<file path="config.mk">
export PLATFORM = asap7
export DESIGN_NAME = soc_pad_bridge
export DESIGN_NICKNAME = d
export VERILOG_FILES = /design/src/rtl/soc_pad_bridge.sv
export SDC_FILE = /design/constraint.sdc
export NUM_CORES = 1
export LEC_CHECK = 0
export ABC_AREA = 1
export BUFFER_PORTS_ARGS = -buffer_cell BUFx2_ASAP7_75t_R
export CORE_MARGIN = 1.5
export CORE_UTILIZATION = 45
export CORNER = BC
export DETAILED_ROUTE_END_ITERATION = 12
export GPL_TIMING_DRIVEN = 0
export PLACE_DENSITY_LB_ADDON = 0.12
export SYNTH_ARGS = -nofsm -noshare
export SYNTH_HDL_FRONTEND = slang
export SYNTH_SLANG_ARGS = --single-unit
</file>
<file path="constraint.sdc">
# times in ps, capacitances in fF
create_clock -name clk -period 2230 [get_ports clk]
set_input_delay 669 -clock clk [delete_from_list [all_inputs] [get_ports clk]]
set_output_delay 669 -clock clk [all_outputs]
set_load 1 [all_outputs]
</file>
<file path="src/rtl/soc_pad_bridge.sv">
// Pad-side bridge: gathers narrow pad beats into core requests, serialises read returns
// back onto the pad, and runs the execution-start handshake.
`timescale 1ns/1ps

module soc_pad_bridge_rsync #(
  parameter int STAGES = 2
) (
  input  logic clk,
  input  logic rstn,
  output logic rstn_sync
);
  logic [STAGES-1:0] sync_q, sync_d;

  always_comb sync_d = {sync_q[STAGES-2:0], 1'b1};

  always_ff @(posedge clk or negedge rstn) begin
    if (!rstn) sync_q <= '0;
    else       sync_q <= sync_d;
  end

  assign rstn_sync = sync_q[STAGES-1];
endmodule

module soc_pad_bridge #(
  parameter int PAD_W       = 16,
  parameter int ADDR_W      = 19,
  parameter int DATA_W      = 32,
  parameter int SYNC_STAGES = 2,
  parameter int RD_DEPTH    = 4
) (
  input  logic              clk,
  input  logic              rstn,
  input  logic              chip_en,
  input  logic [PAD_W-1:0]  pad_din,
  input  logic [1:0]        pad_valid,
  input  logic              pad_rw,
  output logic [PAD_W-1:0]  pad_dout,
  output logic              pad_dout_valid,
  input  logic              scan_start_exec,
  output logic              exec_end,
  output logic              proto_err,
  output logic              core_req,
  output logic              core_we,
  output logic [ADDR_W-1:0] core_addr,
  output logic [DATA_W-1:0] core_wdata,
  input  logic              core_gnt,
  input  logic              core_rvalid,
  input  logic [DATA_W-1:0] core_rdata,
  output logic              core_start,
  input  logic              core_done,
  output logic              rstn_sync
);
  localparam int AB  = (ADDR_W + PAD_W - 1) / PAD_W;
  localparam int DB  = DATA_W / PAD_W;
  localparam int ACW = (AB > 1) ? $clog2(AB) : 1;
  localparam int DCW = (DB > 1) ? $clog2(DB) : 1;
  localparam int PW  = (RD_DEPTH > 1) ? $clog2(RD_DEPTH) : 1;
  localparam logic [ACW-1:0] A_LAST = ACW'(AB - 1);
  localparam logic [DCW-1:0] D_LAST = DCW'(DB - 1);
  localparam logic [PW:0]    F_FULL = (PW+1)'(RD_DEPTH);

  typedef enum logic [2:0] {IDLE, ACOL, DCOL, ISSUE, RWAIT} state_t;

  logic rst_n_i;

  soc_pad_bridge_rsync #(.STAGES(SYNC_STAGES)) u_rsync (
    .clk       (clk),
    .rstn      (rstn),
    .rstn_sync (rst_n_i)
  );
  assign rstn_sync = rst_n_i;

  state_t                       state_q, state_d;
  logic                         rw_q, rw_d;
  logic [ACW-1:0]               acnt_q, acnt_d;
  logic [DCW-1:0]               dcnt_q, dcnt_d;
  logic [AB-1:0][PAD_W-1:0]     abuf_q, abuf_d;
  logic [DB-1:0][PAD_W-1:0]     dbuf_q, dbuf_d;
  logic                         perr_q, perr_d;
  logic [RD_DEPTH-1:0][DATA_W-1:0] mem_q, mem_d;
  logic [PW-1:0]                wptr_q, wptr_d, rptr_q, rptr_d;
  logic [PW:0]                  cnt_q, cnt_d;
  logic [DATA_W-1:0]            ser_q, ser_d;
  logic                         sact_q, sact_d;
  logic [DCW-1:0]               scnt_q, scnt_d;
  logic                         scan_q, scan_d, busy_q, busy_d;
  logic                         start_q, start_d, eend_q, eend_d;

  logic abeat, dbeat, push, pop, fifo_full, fifo_empty, accept;

  assign abeat      = chip_en && (pad_valid == 2'b01);
  assign dbeat      = chip_en && (pad_valid == 2'b10);
  assign fifo_full  = (cnt_q == F_FULL);
  assign fifo_empty = (cnt_q == '0);

  // Reads hold off while the return FIFO has no room; writes never touch it.
  assign core_req   = (state_q == ISSUE) && (rw_q || !fifo_full);
  assign core_we    = rw_q;
  assign core_addr  = ADDR_W'(abuf_q);
  assign core_wdata = dbuf_q;
  assign proto_err  = perr_q;

  always_comb begin
    state_d = state_q;
    rw_d    = rw_q;
    acnt_d  = acnt_q;
    dcnt_d  = dcnt_q;
    abuf_d  = abuf_q;
    dbuf_d  = dbuf_q;
    perr_d  = perr_q;
    push    = 1'b0;
    case (state_q)
      IDLE: begin
        if (abeat) begin
          abuf_d[0] = pad_din;
          rw_d      = pad_rw;
          dcnt_d    = '0;
          if (AB == 1) begin
            state_d = pad_rw ? DCOL : ISSUE;
          end else begin
            acnt_d  = ACW'(1);
            state_d = ACOL;
          end
        end else if (dbeat) begin
          perr_d = 1'b1;
        end
      end
      ACOL: begin
        if (abeat) begin
          abuf_d[acnt_q] = pad_din;
          if (acnt_q == A_LAST) begin
            acnt_d  = '0;
            state_d = rw_q ? DCOL : ISSUE;
          end else begin
            acnt_d = acnt_q + 1'b1;
          end
        end else if (dbeat) begin
          perr_d = 1'b1;
        end
      end
      DCOL: begin
        if (dbeat) begin
          dbuf_d[dcnt_q] = pad_din;
          if (dcnt_q == D_LAST) begin
            dcnt_d  = '0;
            state_d = ISSUE;
          end else begin
            dcnt_d = dcnt_q + 1'b1;
          end
        end else if (abeat) begin
          perr_d = 1'b1;
        end
      end
      ISSUE: begin
        if (abeat || dbeat) perr_d = 1'b1;
        if (core_req && core_gnt) state_d = rw_q ? IDLE : RWAIT;
      end
      RWAIT: begin
        if (abeat || dbeat) perr_d = 1'b1;
        if (core_rvalid) begin
          push    = 1'b1;
          state_d = IDLE;
        end
      end
      default: state_d = IDLE;
    endcase
  end

  // Read-return FIFO and pad serialiser; a new word is taken only when the serialiser is idle.
  assign pop = !sact_q && !fifo_empty;

  always_comb begin
    mem_d  = mem_q;
    wptr_d = wptr_q;
    rptr_d = rptr_q;
    cnt_d  = cnt_q;
    ser_d  = ser_q;
    sact_d = sact_q;
    scnt_d = scnt_q;
    if (push) begin
      mem_d[wptr_q] = core_rdata;
      wptr_d        = wptr_q + 1'b1;
    end
    if (pop) rptr_d = rptr_q + 1'b1;
    case ({push, pop})
      2'b10:   cnt_d = cnt_q + 1'b1;
      2'b01:   cnt_d = cnt_q - 1'b1;
      default: cnt_d = cnt_q;
    endcase
    if (pop) begin
      ser_d  = mem_q[rptr_q];
      sact_d = 1'b1;
      scnt_d = '0;
    end else if (sact_q) begin
      ser_d = ser_q >> PAD_W;
      if (scnt_q == D_LAST) begin
        sact_d = 1'b0;
        scnt_d = '0;
      end else begin
        scnt_d = scnt_q + 1'b1;
      end
    end
  end

  assign pad_dout       = sact_q ? ser_q[PAD_W-1:0] : '0;
  assign pad_dout_valid = sact_q;

  // Execution handshake: only the first rising edge of a busy period is honoured.
  assign accept = scan_start_exec && !scan_q && !busy_q;

  always_comb begin
    scan_d  = scan_start_exec;
    start_d = accept;
    busy_d  = busy_q;
    eend_d  = eend_q;
    if (accept) begin
      busy_d = 1'b1;
      eend_d = 1'b0;
    end else if (busy_q && core_done) begin
      busy_d = 1'b0;
      eend_d = 1'b1;
    end
  end

  assign core_start = start_q;
  assign exec_end   = eend_q;

  always_ff @(posedge clk or negedge rst_n_i) begin
    if (!rst_n_i) begin
      state_q <= IDLE;
      rw_q    <= 1'b0;
      acnt_q  <= '0;
      dcnt_q  <= '0;
      abuf_q  <= '0;
      dbuf_q  <= '0;
      perr_q  <= 1'b0;
      mem_q   <= '0;
      wptr_q  <= '0;
      rptr_q  <= '0;
      cnt_q   <= '0;
      ser_q   <= '0;
      sact_q  <= 1'b0;
      scnt_q  <= '0;
      scan_q  <= 1'b0;
      busy_q  <= 1'b0;
      start_q <= 1'b0;
      eend_q  <= 1'b0;
    end else begin
      state_q <= state_d;
      rw_q    <= rw_d;
      acnt_q  <= acnt_d;
      dcnt_q  <= dcnt_d;
      abuf_q  <= abuf_d;
      dbuf_q  <= dbuf_d;
      perr_q  <= perr_d;
      mem_q   <= mem_d;
      wptr_q  <= wptr_d;
      rptr_q  <= rptr_d;
      cnt_q   <= cnt_d;
      ser_q   <= ser_d;
      sact_q  <= sact_d;
      scnt_q  <= scnt_d;
      scan_q  <= scan_d;
      busy_q  <= busy_d;
      start_q <= start_d;
      eend_q  <= eend_d;
    end
  end
endmodule
</file>
==> impl_results.md <==
* Worst-path clk slew at 12 ps
* Maximum VDD drop at 0.984 mV
* Synth top area share at 0.518
* R2R Setup Slk at 1997 ps
* Placed Instance Area at 196 µm²
* Routed vias/inst at 7.03
* Run status: complete, no violations
* Overall power at 0.741 mW
* Pwr Density at 3630 nW/µm²
* Root buffer cell: BUFx4
* Static leakage at 104 nW
* Synth cell types at 31
* Main synth FF type: DFFASRHQNx1
* Sink Count at 233
* Dpl cells at 1628
* RSZ-0062 raised after global routing: false
* Count leader, synth: AO21x1
* Clock power share at 0.205
* First-pass GRT wire length at 6.20 mm
* Worst-Skew Late Latency at 76 ps
* Synthesized instance count at 1118
* FF+latch count, synth at 233
* Max Root-Sink Buffers at 3
* Reg power frac at 0.357
* CTS Hold Buffers Added at 0
* Number of DRC markers in iteration 0 at 319
* Die Ht at 22.5 µm
* IO Port Bufs at 131
* CP Max Fanout at 61
* WL/cell at 2.46 µm
* Hpwl dp at 3.00 mm
* Via count at 11800
* Syn_area_per_cell at 0.152 µm²
* I/O pin cnt at 132
* Actual slew at the worst max-slew pin at 144 ps
* Fmax at 1090 MHz
* CP Capture Type: output pin
* Starting Density at 0.457
* Row count at 71
* M4 wire len at 419 µm
* Setup total negative slack at 0 ps
* 1st-pass router iterations at 4
* Vias in the first global route at 10700
* Async S/R FF share, synth at 1.00
* Layout Cells excl Fill at 1680
* Min-delay worst type: flip-flop to flip-flop
* Worst Hold End: u_rsync.sync_q[1]$_DFF_PN0_
* Syn Std Cell Area at 170 µm²
* H-tree levels at 1
* Num CTS Buffers at 28
* TritonCTS clock tree: done
* Sw Share at 0.364
* Nets at 1574
* WP data required at 1561 ps
* Switch Pwr at 0.269 mW
* Crit path DAT at 249 ps
* Hold Crit Start: u_rsync.sync_q[0]$_DFF_PN0_
* M2 wire length at 1.59 mm
* Post-synth top cells: AO21x1, DFFASRHQNx1, OAI21x1
* Worst-case reg-to-reg path depth at 8
* Synth top area cells: DFFASRHQNx1, AO21x1, OAI21x1
* DRC violations left at 0
* CP Launch Type: flip-flop
* Final setup violation count at 0
* Area grow syn2layout at 19.6%
* Worst Hold Depth at 1
* Final hold vios at 0
* Routed Antenna Nets at 0
* Final slew viol count at 0
* Worst slew margin at 0.549
* Reg-to-reg critical path startpoint: state_q[1]$_DFFE_PN0P_
* Resized Gates After CTS at 0
* DR WL M3 at 2.02 mm
* Share of layout cells above drive strength 1 at 0.237
* R2R Path End: mem_q[61]$_DFFE_PN0P_
* Synth warnings at 1
* Clock skew at 6.15 ps
* Part of the cycle the worst path needs at 0.412
* Antenna Cells at 0
* Finished layout cell area at 204 µm²
* Max cap viols at 0
* Total grt overflow at 0
* Post-synthesis sequential area ratio at 0.518
* Final WL at 4.13 mm
* Post-CTS Setup Bufs at 0
* Die X at 22.5 µm
* All-Layer GR Usage at 0.0968
* Crit Path Class: flip-flop to output pin
* Placer Congestion at 0.572
* Largest net degree at the start of global routing at 62
* Core Footprint at 373 µm²
* Largest area contributor in the netlist: DFFASRHQNx1
* P_int at 0.471 mW
* Combinational power share at 0.439
* Die footprint at 504 µm²
* Post-layout min period at 918 ps
-- worst max-delay path: stages, from the launching register on --
cell and delay (ps):
DFFASRHQNx1 45, INVx3 26, BUFx16f 34, BUFx2 32
-- routing by layer --
metal | part of all wire | global-route usage
M5 | 0.024 | 0.0161
M6 | 0 | 0
M4 | 0.10 | 0.0205
M7 | 0 | 0
M2 | 0.38 | 0.237
M3 | 0.49 | 0.199
-- registers in the layout (all words and copies together) (netlist names), 2 cells and up --
signal	flops
mem_q	128
cnt_q	3
u_rsync.sync_q	2
rptr_q	2
wptr_q	2
core_addr	19
core_wdata	32
state_q	3
ser_q	32
-- how the worst max path moves through the flow --
stage	from	end	slack (ps)
final	u_rsync.sync_q[1]$_DFF_PN0_	rstn_sync	1312
after CTS	pad_dout_valid$_DFF_PN0_	pad_dout[6]	1315
after floorplan	u_rsync.sync_q[1]$_DFF_PN0_	rstn_sync	1032
after detailed placement	pad_dout_valid$_DFF_PN0_	pad_dout[6]	1395
after global routing	u_rsync.sync_q[1]$_DFF_PN0_	rstn_sync	1297
after global placement	u_rsync.sync_q[1]$_DFF_PN0_	rstn_sync	835
-- metrics by stage --
stage	worst slack (ps)	util	hold slack, ps
final	1312	0.547	31.8
after detailed placement	1395	0.525	31.8
after global placement	835	0.521	31.4
after CTS	1315	0.547	32.2
after global routing	1297	0.547	33.7
after floorplan	1032	-	30.8
-- cells by family (layout without fill, tap and decap cells) --
kind of cell / after synthesis / after routing / synth area share
simple gates: 178 / 178 / 0.101
compound gates: 492 / 492 / 0.294
other cells: 1 / 234 / 0.000257
flops: 233 / 233 / 0.518
buf+inv: 208 / 395 / 0.0803
xor+xnor: 6 / 6 / 0.00565
-- placed cells by master, fill, tap and decap left out, drive strengths merged --
cell,instances
BUF,270
AO21,264
TIEHI,234
DFFASRHQN,233
OAI21,139
INV,125
NOR2,80
NAND2,77
OA21,49
OAI22,16
OA22,16
NAND3,7
AND3,5
XOR2,5
AOI21,4
AND2,4
NOR3,4
AOI22,2
XNOR2,1
AND4,1
AO31,1
AO22,1
-- layout make-up --
| class | instances | area (µm²) |
|---|---|---|
| Fill cell | 2052 | 169 |
| Clock buffer | 52 | 8.25 |
| Tie cell | 234 | 10.2 |
| Tap cell | 142 | 4.14 |
| Multi-Input combinational cell | 676 | 68.4 |
| Sequential cell | 233 | 88.3 |
| Buffer | 83 | 8.21 |
| Timing Repair Buffer | 135 | 10.8 |
| Inverter | 125 | 5.50 |
-- power by group through the flow --
stage / clock network (mW) / logic, mW / registers [mW]
floorplan: 0 / 0.259 / 0.266
global placement: 0 / 0.322 / 0.273
detailed placement: 0 / 0.325 / 0.268
CTS: 0.153 / 0.326 / 0.264
global route: 0.158 / 0.340 / 0.267
finish: 0.151 / 0.325 / 0.264
Note: power is estimated with default switching activity, not from simulation.
